==> src/rtl/row_output_accumulator.sv <==
// Accumulates o += p*v and l += p over one attention row, then offers the narrowed (o, l) to the divider.
// Latency: vld_out rises 1 cycle after the closing beat; one bubble cycle per row after the handshake.
// Backpressure: holds outputs in DRAIN until rdy_in; rdy_out=0 there. Optional macro ROW_ACC_SATURATE_EN.
module row_output_accumulator #(
    parameter int VEC_LEN    = 4,
    parameter int DATA_WIDTH = 8,
    parameter int ACC_WIDTH  = 2*DATA_WIDTH+8,
    parameter int MAX_KEYS   = 64
) (
    input  logic                          clk,
    input  logic                          rst,
    input  logic                          vld_in,
    output logic                          rdy_out,
    input  logic [DATA_WIDTH-1:0]         p_in,
    input  logic [VEC_LEN*DATA_WIDTH-1:0] v_in,
    input  logic                          last_in,
    output logic                          vld_out,
    input  logic                          rdy_in,
    output logic [VEC_LEN*DATA_WIDTH-1:0] vec_out,
    output logic [DATA_WIDTH-1:0]         divisor_out,
    output logic                          ovf_out
);
    localparam int CW = $clog2(MAX_KEYS+1);
    localparam int PAD = ACC_WIDTH - 2*DATA_WIDTH;

    typedef enum logic {ACCUM, DRAIN} state_t;
    state_t state;

    logic [ACC_WIDTH-1:0] o_acc [VEC_LEN];
    logic [ACC_WIDTH-1:0] l_acc;
    logic                 first;
    logic                 sat_q;
    logic [CW-1:0]        cnt;

    logic [ACC_WIDTH-1:0]    o_nxt [VEC_LEN];
    logic [ACC_WIDTH:0]      o_sum [VEC_LEN];
    logic [2*DATA_WIDTH-1:0] prod  [VEC_LEN];
    logic [ACC_WIDTH-1:0]    l_nxt;
    logic [ACC_WIDTH:0]      l_sum;
    logic                    sat_nxt;
    logic [VEC_LEN*DATA_WIDTH-1:0] vec_nar;
    logic [DATA_WIDTH-1:0]   l_nar;
    logic                    ovf_nxt;
    logic [CW-1:0]           cnt_inc;
    logic                    row_close;

    always_comb begin
        sat_nxt = first ? 1'b0 : sat_q;
        ovf_nxt = 1'b0;
        vec_nar = '0;
        // first beat of a row overwrites the accumulators, so stale values never leak in
        l_sum = {1'b0, (first ? {ACC_WIDTH{1'b0}} : l_acc)} + {{(ACC_WIDTH+1-DATA_WIDTH){1'b0}}, p_in};
        l_nxt = l_sum[ACC_WIDTH-1:0];
`ifdef ROW_ACC_SATURATE_EN
        if (l_sum[ACC_WIDTH]) begin
            l_nxt   = '1;
            sat_nxt = 1'b1;
        end
`endif
        for (int i = 0; i < VEC_LEN; i++) begin
            prod[i]  = {{DATA_WIDTH{1'b0}}, p_in} * {{DATA_WIDTH{1'b0}}, v_in[i*DATA_WIDTH +: DATA_WIDTH]};
            o_sum[i] = {1'b0, (first ? {ACC_WIDTH{1'b0}} : o_acc[i])} + {1'b0, {PAD{1'b0}}, prod[i]};
            o_nxt[i] = o_sum[i][ACC_WIDTH-1:0];
`ifdef ROW_ACC_SATURATE_EN
            if (o_sum[i][ACC_WIDTH]) begin
                o_nxt[i] = '1;
                sat_nxt  = 1'b1;
            end
`endif
            vec_nar[i*DATA_WIDTH +: DATA_WIDTH] = o_nxt[i][DATA_WIDTH-1:0];
            if (o_nxt[i][ACC_WIDTH-1:DATA_WIDTH] != '0) begin
                ovf_nxt = 1'b1;
`ifdef ROW_ACC_SATURATE_EN
                vec_nar[i*DATA_WIDTH +: DATA_WIDTH] = '1;
`endif
            end
        end
        l_nar = l_nxt[DATA_WIDTH-1:0];
        if (l_nxt[ACC_WIDTH-1:DATA_WIDTH] != '0) begin
            ovf_nxt = 1'b1;
`ifdef ROW_ACC_SATURATE_EN
            l_nar = '1;
`endif
        end
        ovf_nxt = ovf_nxt | sat_nxt;
    end

    assign cnt_inc   = cnt + 1'b1;
    assign row_close = last_in || (cnt_inc == CW'(MAX_KEYS));

    always_ff @(posedge clk) begin
        if (!rst) begin
            state       <= ACCUM;
            for (int i = 0; i < VEC_LEN; i++) o_acc[i] <= '0;
            l_acc       <= '0;
            first       <= 1'b1;
            sat_q       <= 1'b0;
            cnt         <= '0;
            vld_out     <= 1'b0;
            rdy_out     <= 1'b1;
            vec_out     <= '0;
            divisor_out <= '0;
            ovf_out     <= 1'b0;
        end else begin
            case (state)
                ACCUM: begin
                    if (vld_in) begin
                        for (int i = 0; i < VEC_LEN; i++) o_acc[i] <= o_nxt[i];
                        l_acc <= l_nxt;
                        sat_q <= sat_nxt;
                        first <= 1'b0;
                        cnt   <= cnt_inc;
                        if (row_close) begin
                            state       <= DRAIN;
                            vld_out     <= 1'b1;
                            rdy_out     <= 1'b0;
                            vec_out     <= vec_nar;
                            divisor_out <= l_nar;
                            ovf_out     <= ovf_nxt;
                        end
                    end
                end
                DRAIN: begin
                    if (rdy_in) begin
                        state   <= ACCUM;
                        vld_out <= 1'b0;
                        rdy_out <= 1'b1;
                        first   <= 1'b1;
                        cnt     <= '0;
                    end
                end
                default: state <= ACCUM;
            endcase
        end
    end
endmodule

==> config.mk <==
export PLATFORM = ihp-sg13g2
export DESIGN_NAME = row_output_accumulator
export DESIGN_NICKNAME = d
export VERILOG_FILES = /design/src/rtl/row_output_accumulator.sv
export SDC_FILE = /design/constraint.sdc
export NUM_CORES = 1
export LEC_CHECK = 0
export BUFFER_PORTS_ARGS = -buffer_cell sg13g2_buf_1
export CAP_MARGIN = 40
export CORE_MARGIN = 22
export CORE_UTILIZATION = 50
export CTS_BUF_LIST = sg13g2_buf_2 sg13g2_buf_4 sg13g2_buf_8
export CTS_CLUSTER_DIAMETER = 100
export DETAILED_ROUTE_END_ITERATION = 16
export PLACE_DENSITY = 0.71
export SKIP_LAST_GASP = 1
export SYNTH_ARGS = -nofsm -noshare
export SYNTH_HDL_FRONTEND = slang
export SYNTH_SLANG_ARGS = --single-unit
==> constraint.sdc <==
create_clock -name clk -period 8.5 [get_ports clk]
set_clock_uncertainty 0.15 [all_clocks]
set_input_delay 1.7 -clock clk [delete_from_list [all_inputs] [get_ports clk]]
set_output_delay 1.7 -clock clk [all_outputs]
set_load 0.01 [all_outputs]
==> results of run 1 <==
## layout make-up
cell class	instances	area (sq um)
tie	173	1260
multi-input combinational	3066	30600
clock inverter	13	70.8
inverter	90	492
sequential	173	8480
timing repair buffer	340	2470
clock buffer	49	1160
fill	5280	40900
## worst reg2reg max path: stages (launching register included)
cell,delay (ns)
dfrbpq_1,0.24
buf_1,0.21
buf_1,0.22
nand2b_2,0.19
o21ai_1,0.18
xnor2_1,0.17
xnor2_1,0.23
nor3_1,0.10
nor4_1,0.33
a221oi_1,0.17
a221oi_1,0.26
a22oi_1,0.16
o21ai_1,0.33
nand2_2,0.16
xnor2_1,0.30
and4_1,0.24
nand4_1,0.12
nand3b_1,0.14
nor4_1,0.24
nand4_1,0.15
or4_1,0.22
nor4_1,0.15
a221oi_1,0.10
## metal layers
metal,vias up,part of all wire,track usage,wire (um)
Metal5,-,0,0,0
Metal4,0,0.035,0.000750,3180
Metal2,10800,0.52,0.253,46800
Metal3,543,0.45,0.165,40100
Metal1,12700,-,-,-
## cell usage after synthesis (5+ instances only)
library cell and n:
buf_4 35, or3_1 16, nand2b_1 90, nand2_1 491, a21oi_1 283, and4_1 19, a21o_1 73, nor3_1 80
nor2_1 465, a221oi_1 58, xor2_1 140, nand2_2 5, inv_1 89, nor2b_1 67, or2_1 54, buf_1 295
and3_1 21, nor4_1 25, nand4_1 72, mux2_1 21, buf_8 11, nand3_1 79, a22oi_1 127, dfrbpq_1 173
o21ai_1 323, buf_2 87, nand3b_1 21, and2_1 113, or4_1 6, xnor2_1 410
## cells by family (layout without fill, tap and decap cells)
logic type             after synthesis  in the layout  synth area share
flip-flops                         173            173             0.196
AO/OA/AOI/OAI                      867            867             0.201
other                                1            173          0.000168
buffers and inverters              518            492            0.0967
XOR/XNOR                           550            550             0.184
multiplexers                        21             21           0.00880
AND/OR/NAND/NOR                   1628           1628             0.314
## power breakdown
| part | switching, uW | internal (uW) | total, uW |
|---|---|---|---|
| clock | 274 | 427 | 704 |
| sequential | 47.1 | 1250 | 1290 |
| combinational | 1200 | 734 | 1930 |
| total | 1520 | 2410 | 3930 |
## stage by stage
step | area [sq um] | hold WS, ns
global placement | 43300 | 0.138
detailed placement | 43300 | 0.138
floorplan | 44600 | 0.0985
global route | 44600 | 0.173
CTS | 44600 | 0.147
finish | 44600 | 0.146
## state kept, by name (all words and copies together) (netlist names)
register	cells
ovf_out	1
cnt	7
vld_out	1
sat_q	1
vec_out	32
rdy_out	1
state	1
first	1
o_acc	96
l_acc	24
divisor_out	8
## worst paths after layout
| path | start | depth (start not counted) | end | slack (ns) |
|---|---|---|---|---|
| max | p_in[4] | 25 | ovf_out | 2.20 |
| min | cnt[5] | 2 | cnt[5] | 0.15 |
| max reg2reg | first | 22 | ovf_out | 3.59 |
| min reg2reg | cnt[5] | 2 | cnt[5] | 0.15 |
==> results.md, run 1 <==
* Slowest CP cell: a221oi_1
* Pleak at between 2 and 3 uW
* CP startpoint kind: input pin
* Clock latency on the worst-skew pair at 0.32 ns
* Number of global-route vias before repair at 23100
* Syn-to-layout area delta at 2.87%
* Post-synthesis register bit count at ~170
* Post-route setup slack at 2.20 ns
* Synthesized instance count at between 3000 and 4000
* Hold Crit Class: reg -> reg
* Seq/Total Area, Yosys at 0.196
* Crit path capture type: register
* Routed len/inst at roughly 23 um
* Starting DRT DRC Count at around 1200
* Rows at between 70 and 80
* Top Ports at between 80 and 90
* Clock-pin transition on the worst setup and hold timing paths at about 0.030 ns
* Library cells used by synthesis at 36
* Layout cell share with drive strength beyond 1 at 0.0159
* Largest net degree at the start of global routing at 17
* PwrDens at around 88 nW/um^2
* Clock H-tree levels at 5
* Outcome: complete, but fails checks
* Tcrit/Tclk final at 0.742
* Die area at 114000 sq um
* Vias per cell at between 6 and 7
* Wirelength, routed at 90.1 mm
* GR Overflow Total at 0
* Port-buffer cells at a little under 90
* Worst-Margin Slew at 0.535 ns
* DRC violations left at 0
* Synth Warn # at 1
* RSZ-0062 raised after global routing: no
* Fmax at 159 MHz
* Max-fanout violation count at 1
* Die Ht at 338 um
* # Taps at 0
* Tot Pwr at roughly 4000 uW
* Final Critical Period at between 6 and 7 ns
* Pre-CTS setup slack at roughly 1.9 ns
* Dpl hpwl at 73.3 mm
* Slew Limit Fails at 0
* Antenna viol nets, final at 0
* Post-placement cell count at between 3000 and 4000
* Failing checks: fanout limit
* First-pass GRT wire length at between 100 and 150 mm
* CP arrival at ~6.3 ns
* Largest area contributor in the netlist: dfrbpq_1
* CTS hold repair buffers at 0
* Util after Layout at 0.521
* Syn Area/Cell at approximately 12 sq um
* CTS Buf Count at 49
* Core area at 85500 sq um
* CP Buf/Inv Count at 5
* 1st-pass router iterations at 5
* Clk root buf: buf_8
* Final setup viols at 0
* Initial core utilization at 0.507
* VDD IR max at about 0.0054 V
* Synth Flop Type: dfrbpq_1
* Ant diodes at 0
* CP Max Fanout at 8
* Die width at 338 um
* Synth top area share at 0.196
* Sink Count at roughly 170
* Final Hold Viols at 0
* Clock Tree Buf Depth at 3
* Post-Layout Cell Count at a little under 4000
* Synth top area cells: dfrbpq_1 (20%), xnor2_1 (14%), nand2_1 (8.2%)
* Setup Crit Path Kind: in -> reg
* Final net count at between 3000 and 4000
* Max_cap viols at 0
* Commonest non-fill, non-tap cell in the layout: nand2_1
* Post-CTS setup buffers at 0
* Critical Path Most Common Cell: xnor2_1
* Worst slew margin at 0.787
* Critical path's largest stage delay at 0.44 ns
* Top delay family on crit path: compound AO/OA/AOI/OAI gates
* GRT Resource Usage Total at 0.102
* Initial antenna violation count at 1
* Mapped Area at between 40000 and 50000 sq um
* Worst endpoint required time at around 8.5 ns
* Setup_tns at 0 ns
* CTS tree: built
* Placer Congestion at roughly 0.48
* Most frequent cells in the layout: nand2_1 (491), nor2_1 (465), xnor2_1 (410), buf_1 (340), o21ai_1 (323)
* Routed vias at between 20000 and 25000
* Post-CTS sizing at 0
Note: power is estimated with default switching activity, not from simulation.
==> inputs of run 2 (changes only) <==
--- a/config.mk
+++ b/config.mk
@@ -12,7 +12,7 @@
 export CTS_BUF_LIST = sg13g2_buf_2 sg13g2_buf_4 sg13g2_buf_8
 export CTS_CLUSTER_DIAMETER = 100
 export DETAILED_ROUTE_END_ITERATION = 16
-export PLACE_DENSITY = 0.71
+export PLACE_DENSITY = 0.74
 export SKIP_LAST_GASP = 1
 export SYNTH_ARGS = -nofsm -noshare
 export SYNTH_HDL_FRONTEND = slang
==> constraint.sdc (replaced) <==
create_clock -name clk -period 5.1 [get_ports clk]
set_clock_uncertainty 0.15 [all_clocks]
set_input_delay 1.02 -clock clk [delete_from_list [all_inputs] [get_ports clk]]
set_output_delay 1.02 -clock clk [all_outputs]
set_load 0.01 [all_outputs]
==> results.md, run 2 (synthesized netlist as in run 1, its figures left out) <==
* Outcome: complete, but fails checks
* Failing checks: fanout limit
* Clk pwr share at 0.177
* Crit path capture type: register
* Top Registers: o_acc x96, vec_out x32, l_acc x24
* Fmax at ~210 MHz
* Clock-pin transition on the worst setup and hold timing paths at 0.03 ns
* Rows at between 70 and 80
* Wirelength, routed at 91.7 mm
* Most frequent cells in the layout: nand2_1 (491), nor2_1 (465), buf_1 (412), xnor2_1 (410), o21ai_1 (323)
* CP Buf/Inv Count at 7
* Slowest CP cell: a221oi_1
* Final setup viols at 0
* NetSw at ~2600 uW
* Reg-to-reg critical path startpoint: first
* Top Ports at 88
* Die width at between 300 and 400 um
* Ant diodes at 0
* First-pass GRT wire length at between 100 and 150 mm
* Setup Crit Path Kind: in -> reg
* CP arrival at around 4.9 ns
* CP startpoint kind: input pin
* Core area at ~86000 sq um
* Hold Path Sink: cnt[5]
* Port-buffer cells at 87
* CTS tree: built
* GRT Resource Usage Total at 0.103
* Initial antenna violation count at 0
* CTS hold repair buffers at 0
* Syn-to-layout area delta at 5.44%
* Die area at between 100000 and 150000 sq um
* Clock Tree Buf Depth at 3
* Final Hold Viols at 0
* Routed vias at between 20000 and 25000
* Largest net degree at the start of global routing at 17
* Int Pwr at between 4000 and 5000 uW
* Critical path's largest stage delay at between 0.2 and 0.25 ns
* R2R Path End: ovf_out
* Worst Reg-to-Reg Cells at 23
* Critical Path Most Common Cell: buf_1
* WHS Path Cells at 2
* Filler cell count at approximately 5200
* Number of global-route vias before repair at around 23000
* 1st-pass router iterations at 5
* Tcrit/Tclk final at 0.948
* Tot Pwr at around 6700 uW
* Initial core utilization at 0.507
* Combinational power share at 0.501
* Clk root buf: buf_8
* Post-DP Area at between 40000 and 50000 sq um
* GR Overflow Total at 0
* Min-delay src: cnt[5]
* Commonest non-fill, non-tap cell in the layout: nand2_1
* Top delay family on crit path: buffers and inverters
* # Taps at 0
* Dpl hpwl at around 75 mm
* Final Critical Period at ~4.8 ns
* Worst endpoint required time at roughly 5.1 ns
* Clock H-tree levels at 5
* Flop pwr share at 0.322
* Hold Crit Class: reg -> reg
* Max_cap viols at 0
* DRC violations left at 0
* Die Ht at between 300 and 400 um
* CP Max Fanout at 8
* Placer Congestion at ~0.5
* Starting DRT DRC Count at 1225
* Sw frac at 0.388
* Vias per cell at just over 6
* Reg-to-reg slack, setup at 0.64 ns
* Final instance area at around 46000 sq um
* Top reg by flops: o_acc
* Util after Layout at 0.534
* Max FFs per register at 96
* Clock latency on the worst-skew pair at between 0.3 and 0.4 ns
* Antenna viol nets, final at 0
* Slew Limit Fails at 0
* Post-Layout Cell Count at around 4000
* CTS Buf Count at 49
* Worst-Margin Slew at roughly 0.41 ns
* Pleak at 2.64 uW
* PwrDens at 147 nW/um^2
* Post-placement cell count at 3946
* Layout cell share with drive strength beyond 1 at 0.0271
* Worst slew margin at 0.835
* VDD IR max at approximately 0.0079 V
* RSZ-0062 raised after global routing: no
* Max-fanout violation count at 1
* Final net count at just over 4000
* Sink Count at 173
* Setup_tns at 0 ns
* Routed len/inst at about 23 um
[run 2: worst max path at each step]
stage,startpoint,end,slack [ns],cells past startpoint
floorplan,p_in[1],ovf_out,0.72,29
global route,p_in[1],ovf_out,0.006,24
finish,p_in[3],ovf_out,0.26,26
detailed placement,p_in[1],ovf_out,-0.12,24
global placement,p_in[3],ovf_out,-0.01,25
CTS,p_in[1],ovf_out,0.23,24
[run 2: what timing repair did]
action / in CTS / in global routing
resized for setup: 0 / 4
hold endpoints to repair: 0 / 0
setup buffers: 0 / 12
endpoints found under the setup margin: 0 / 1
[run 2: final cells by class]
class                           count  area (sq um)  share of cell area
Clock buffer                       49          1160              0.0253
Clock inverter                     13          70.8             0.00155
Inverter                           90           492              0.0108
Multi-Input combinational cell   3066         30700               0.672
Sequential cell                   173          8480               0.186
Tie cell                          173          1260              0.0275
Timing Repair Buffer              456          3550              0.0778
[run 2: power by group through the flow]
| stage | combinational [uW] | clock, uW | sequential, uW |
|---|---|---|---|
| after CTS | 3280 | 1190 | 2160 |
| after global routing | 3720 | 1260 | 2170 |
| after global placement | 3220 | 0 | 2170 |
| final | 3360 | 1180 | 2160 |
| after detailed placement | 3260 | 0 | 2170 |
| after floorplan | 2590 | 0 | 2140 |
[run 2: layer usage]
layer   up-vias  wire length [um]  track usage
Metal3      611             40800        0.167
Metal1    12900                 -            -
Metal4        7              3900      0.00232
Metal5        -                96            0
Metal2    11000             46900        0.252
[run 2: stage by stage]
stage / hold slack (ns) / worst slack (ns)
finish: 0.149 / 0.264
global route: 0.161 / 0.00558
CTS: 0.151 / 0.232
detailed placement: 0.142 / -0.124
global placement: 0.138 / -0.0132
floorplan: 0.0985 / 0.718
[run 2: worst reg2reg max path, delay by kind of cell, from the launching register on]
kind,cells,stage delay (ns)
AO/OA/AOI/OAI,3,0.50
AND/OR/NAND/NOR,12,1.89
flip-flops,1,0.35
XOR/XNOR,4,0.67
buffers and inverters,4,0.76
==> inputs of run 3 (changes only) <==
--- a/config.mk
+++ b/config.mk
@@ -5,6 +5,7 @@
 export SDC_FILE = /design/constraint.sdc
 export NUM_CORES = 1
 export LEC_CHECK = 0
+export ABC_AREA = 1
 export BUFFER_PORTS_ARGS = -buffer_cell sg13g2_buf_1
 export CAP_MARGIN = 40
 export CORE_MARGIN = 22
==> results.md, run 3 <==
* Outcome: complete, but fails checks
* Failing checks: fanout limit
* Rows at between 70 and 80
* Reg-to-reg critical path startpoint: first
* CP arrival at between 4 and 5 ns
* Die Ht at between 300 and 400 um
* CP Max Fanout at 8
* 1st-pass router iterations at 5
* Min-delay src: sat_q
* Number of global-route vias before repair at approximately 19000
* Die area at around 100000 sq um
* Tcrit/Tclk final at 0.899
* Worst endpoint required time at 5.15 ns
* Worst-Margin Slew at slightly below 0.4 ns
* Post-route setup slack at about 0.52 ns
* Critical Path Most Common Cell: nand2_1
* Post-CTS sizing at 0
* Reg-to-reg slack, setup at 0.91 ns
* Routed len/inst at between 20 and 25 um
* CTS tree: built
* Clock latency on the worst-skew pair at approximately 0.32 ns
* Largest area contributor in the netlist: dfrbpq_1
* GR Overflow Total at 0
* RSZ-0062 raised after global routing: no
* Port-buffer cells at between 80 and 90
* Max FFs per register at 96
* Slowest CP cell: buf_1
* Largest net degree at the start of global routing at 17
* Wirelength, routed at ~74 mm
* Flop pwr share at 0.355
* Commonest cells in the netlist: nand2_1 (830), inv_1 (371), xnor2_1 (343), nor2_1 (260), nand3_1 (206)
* Synth Warn # at 1
* Seq/Total Area, Yosys at 0.229
* # Taps at 0
* Area fraction in compound gates after synthesis at 0.113
* Layout cell share with drive strength beyond 1 at 0.0433
* Syn Area/Cell at about 11 sq um
* Sw frac at 0.359
* Final Critical Period at about 4.6 ns
* NetSw at about 2100 uW
* Pleak at 2.24 uW
* Post-synthesis simple-gate area fraction at 0.356
* Commonest non-fill, non-tap cell in the layout: nand2_1
* Clock-pin transition on the worst setup and hold timing paths at 0.03 ns
* Vias per cell at roughly 5.5
* Setup_tns at 0 ns
* VDD IR max at a little over 0.008 V
* Post-DP Area at 37700 sq um
* Initial core utilization at 0.507
* Most frequent cells in the layout: nand2_1 (830), inv_1 (384), xnor2_1 (343), nor2_1 (260), nand3_1 (206)
* Top-count cell post-synth: nand2_1
* Synth top area share at 0.229
* PwrDens at 152 nW/um^2
* Initial antenna violation count at 0
* Mapped Area at roughly 37000 sq um
* Int Pwr at roughly 3800 uW
* Mux contribution to synthesized area at 0
* Post-CTS setup buffers at 0
* R2R Path End: ovf_out
* Top Ports at ~90
* Sink Count at 173
* Syn-to-layout area delta at 5.44%
* Final Hold Viols at 0
* Hold Crit Class: reg -> reg
* Final instance area at around 40000 sq um
* WHS Path Cells at 2
* Clk root buf: buf_8
* Clock H-tree levels at 5
* Top Registers: o_acc x96, vec_out x32, l_acc x24
* Fmax at 218 MHz
* GRT Resource Usage Total at 0.0971
* Filler cell count at 4490
* Synthesized instance count at roughly 3300
* Clock Tree Buf Depth at 3
* Final net count at about 3600
* Tot Pwr at between 5000 and 6000 uW
* Setup Crit Path Kind: in -> reg
* Core area at 72900 sq um
* Synth Flop Type: dfrbpq_1
* First-pass GRT wire length at 117 mm
* Routed vias at 19700
* Antenna viol nets, final at 0
* Worst Reg-to-Reg Cells at 33
* CTS hold repair buffers at 0
* XOR/XNOR Fraction of Synth Area at 0.190
* Slew Limit Fails at 0
* Critical path's largest stage delay at roughly 0.21 ns
* Die width at 316 um
* DRC violations left at 0
* Placer Congestion at around 0.5
* Max-fanout violation count at 1
* Final setup viols at 0
* Library cells used by synthesis at 35
* Max_cap viols at 0
* Ant diodes at 0
* Dpl hpwl at 61.4 mm
* Top reg by flops: o_acc
* Worst slew margin at 0.843
* Crit path capture type: register
* Pre-CTS setup slack at ~0.25 ns
* Combinational power share at 0.450
* CP startpoint kind: input pin
* Hold Path Sink: sat_q
* Clk pwr share at 0.194
* Largest family of logic cells by synthesized area: simple AND/OR/NAND/NOR gates
* Post-synthesis register bit count at 173
* Synth top area cells: dfrbpq_1 (23%), nand2_1 (16%), xnor2_1 (13%)
* Starting DRT DRC Count at between 800 and 900
* CTS Buf Count at 49
==> run 3: cell count changes in the layout (fill, tap and decap cells not counted), sizes merged, moves of 63 or more <==
| cell | delta |
|---|---|
| a21oi | -124 |
| a22oi | -74 |
| and2 | -82 |
| buf | -249 |
| inv | +286 |
| nand2 | +399 |
| nand3 | +127 |
| nand4 | -63 |
| nor2 | -198 |
| o21ai | -122 |
| xnor2 | -67 |
==> run 3: worst max-delay path by stage <==
stage	startpoint	endpoint	slack [ns]	depth (start not counted)
after floorplan	p_in[1]	ovf_out	1.05	32
after global placement	p_in[1]	ovf_out	0.25	36
after detailed placement	p_in[1]	ovf_out	0.25	35
after CTS	p_in[1]	ovf_out	0.59	36
after global routing	p_in[4]	ovf_out	0.10	38
final	p_in[1]	ovf_out	0.52	36
==> run 3: metrics by stage <==
step	instances	util	hold slack, ns
2_1_floorplan	3425	-	0.0994
3_3_place_gp	3492	0.517	0.110
3_5_place_dp	3492	0.517	0.116
4_1_cts	3554	0.534	0.125
5_1_grt	3554	0.534	0.147
6_report	3554	0.534	0.120
==> run 3: layer usage <==
metal	vias to the layer above	track usage	wire length (um)
Metal3	466	0.161	33300
Metal5	-	0	21
Metal4	2	0.00397	3030
Metal1	10600	-	-
Metal2	8587	0.230	37300
==> run 3: critical path: cells and delay by family <==
kind | cells | cell delay [ns]
xor gates and xnor gates | 2 | 0.27
AOI/OAI and AO/OA | 3 | 0.45
buffers and inverters | 4 | 0.63
and+or+nand+nor | 27 | 2.25
==> run 3: cells by family (layout without fill, tap and decap cells) <==
family	after synthesis	in the layout
AND/OR/NAND/NOR	1643	1643
buffers and inverters	516	645
other	1	173
AO/OA/AOI/OAI	437	437
flip-flops	173	173
XOR/XNOR	483	483
==> run 3: power groups by stage <==
stage | Clock [uW] | Combinational [uW] | Sequential (uW)
4_1_cts | 1160 | 2660 | 2100
6_report | 1150 | 2660 | 2100
3_5_place_dp | 0 | 2640 | 2120
2_1_floorplan | 0 | 2130 | 2110
5_1_grt | 1220 | 2980 | 2110
3_3_place_gp | 0 | 2610 | 2120
==> run 3: final cells by class <==
type                       instances  area [sq um]  share of cell area
multi-input combinational       2563         24300               0.625
sequential                       173          8480               0.218
inverter                         376          2080              0.0535
timing repair buffer             207          1590              0.0408
tie                              173          1260              0.0322
clock buffer                      49          1160              0.0297
clock inverter                    13          70.8             0.00182
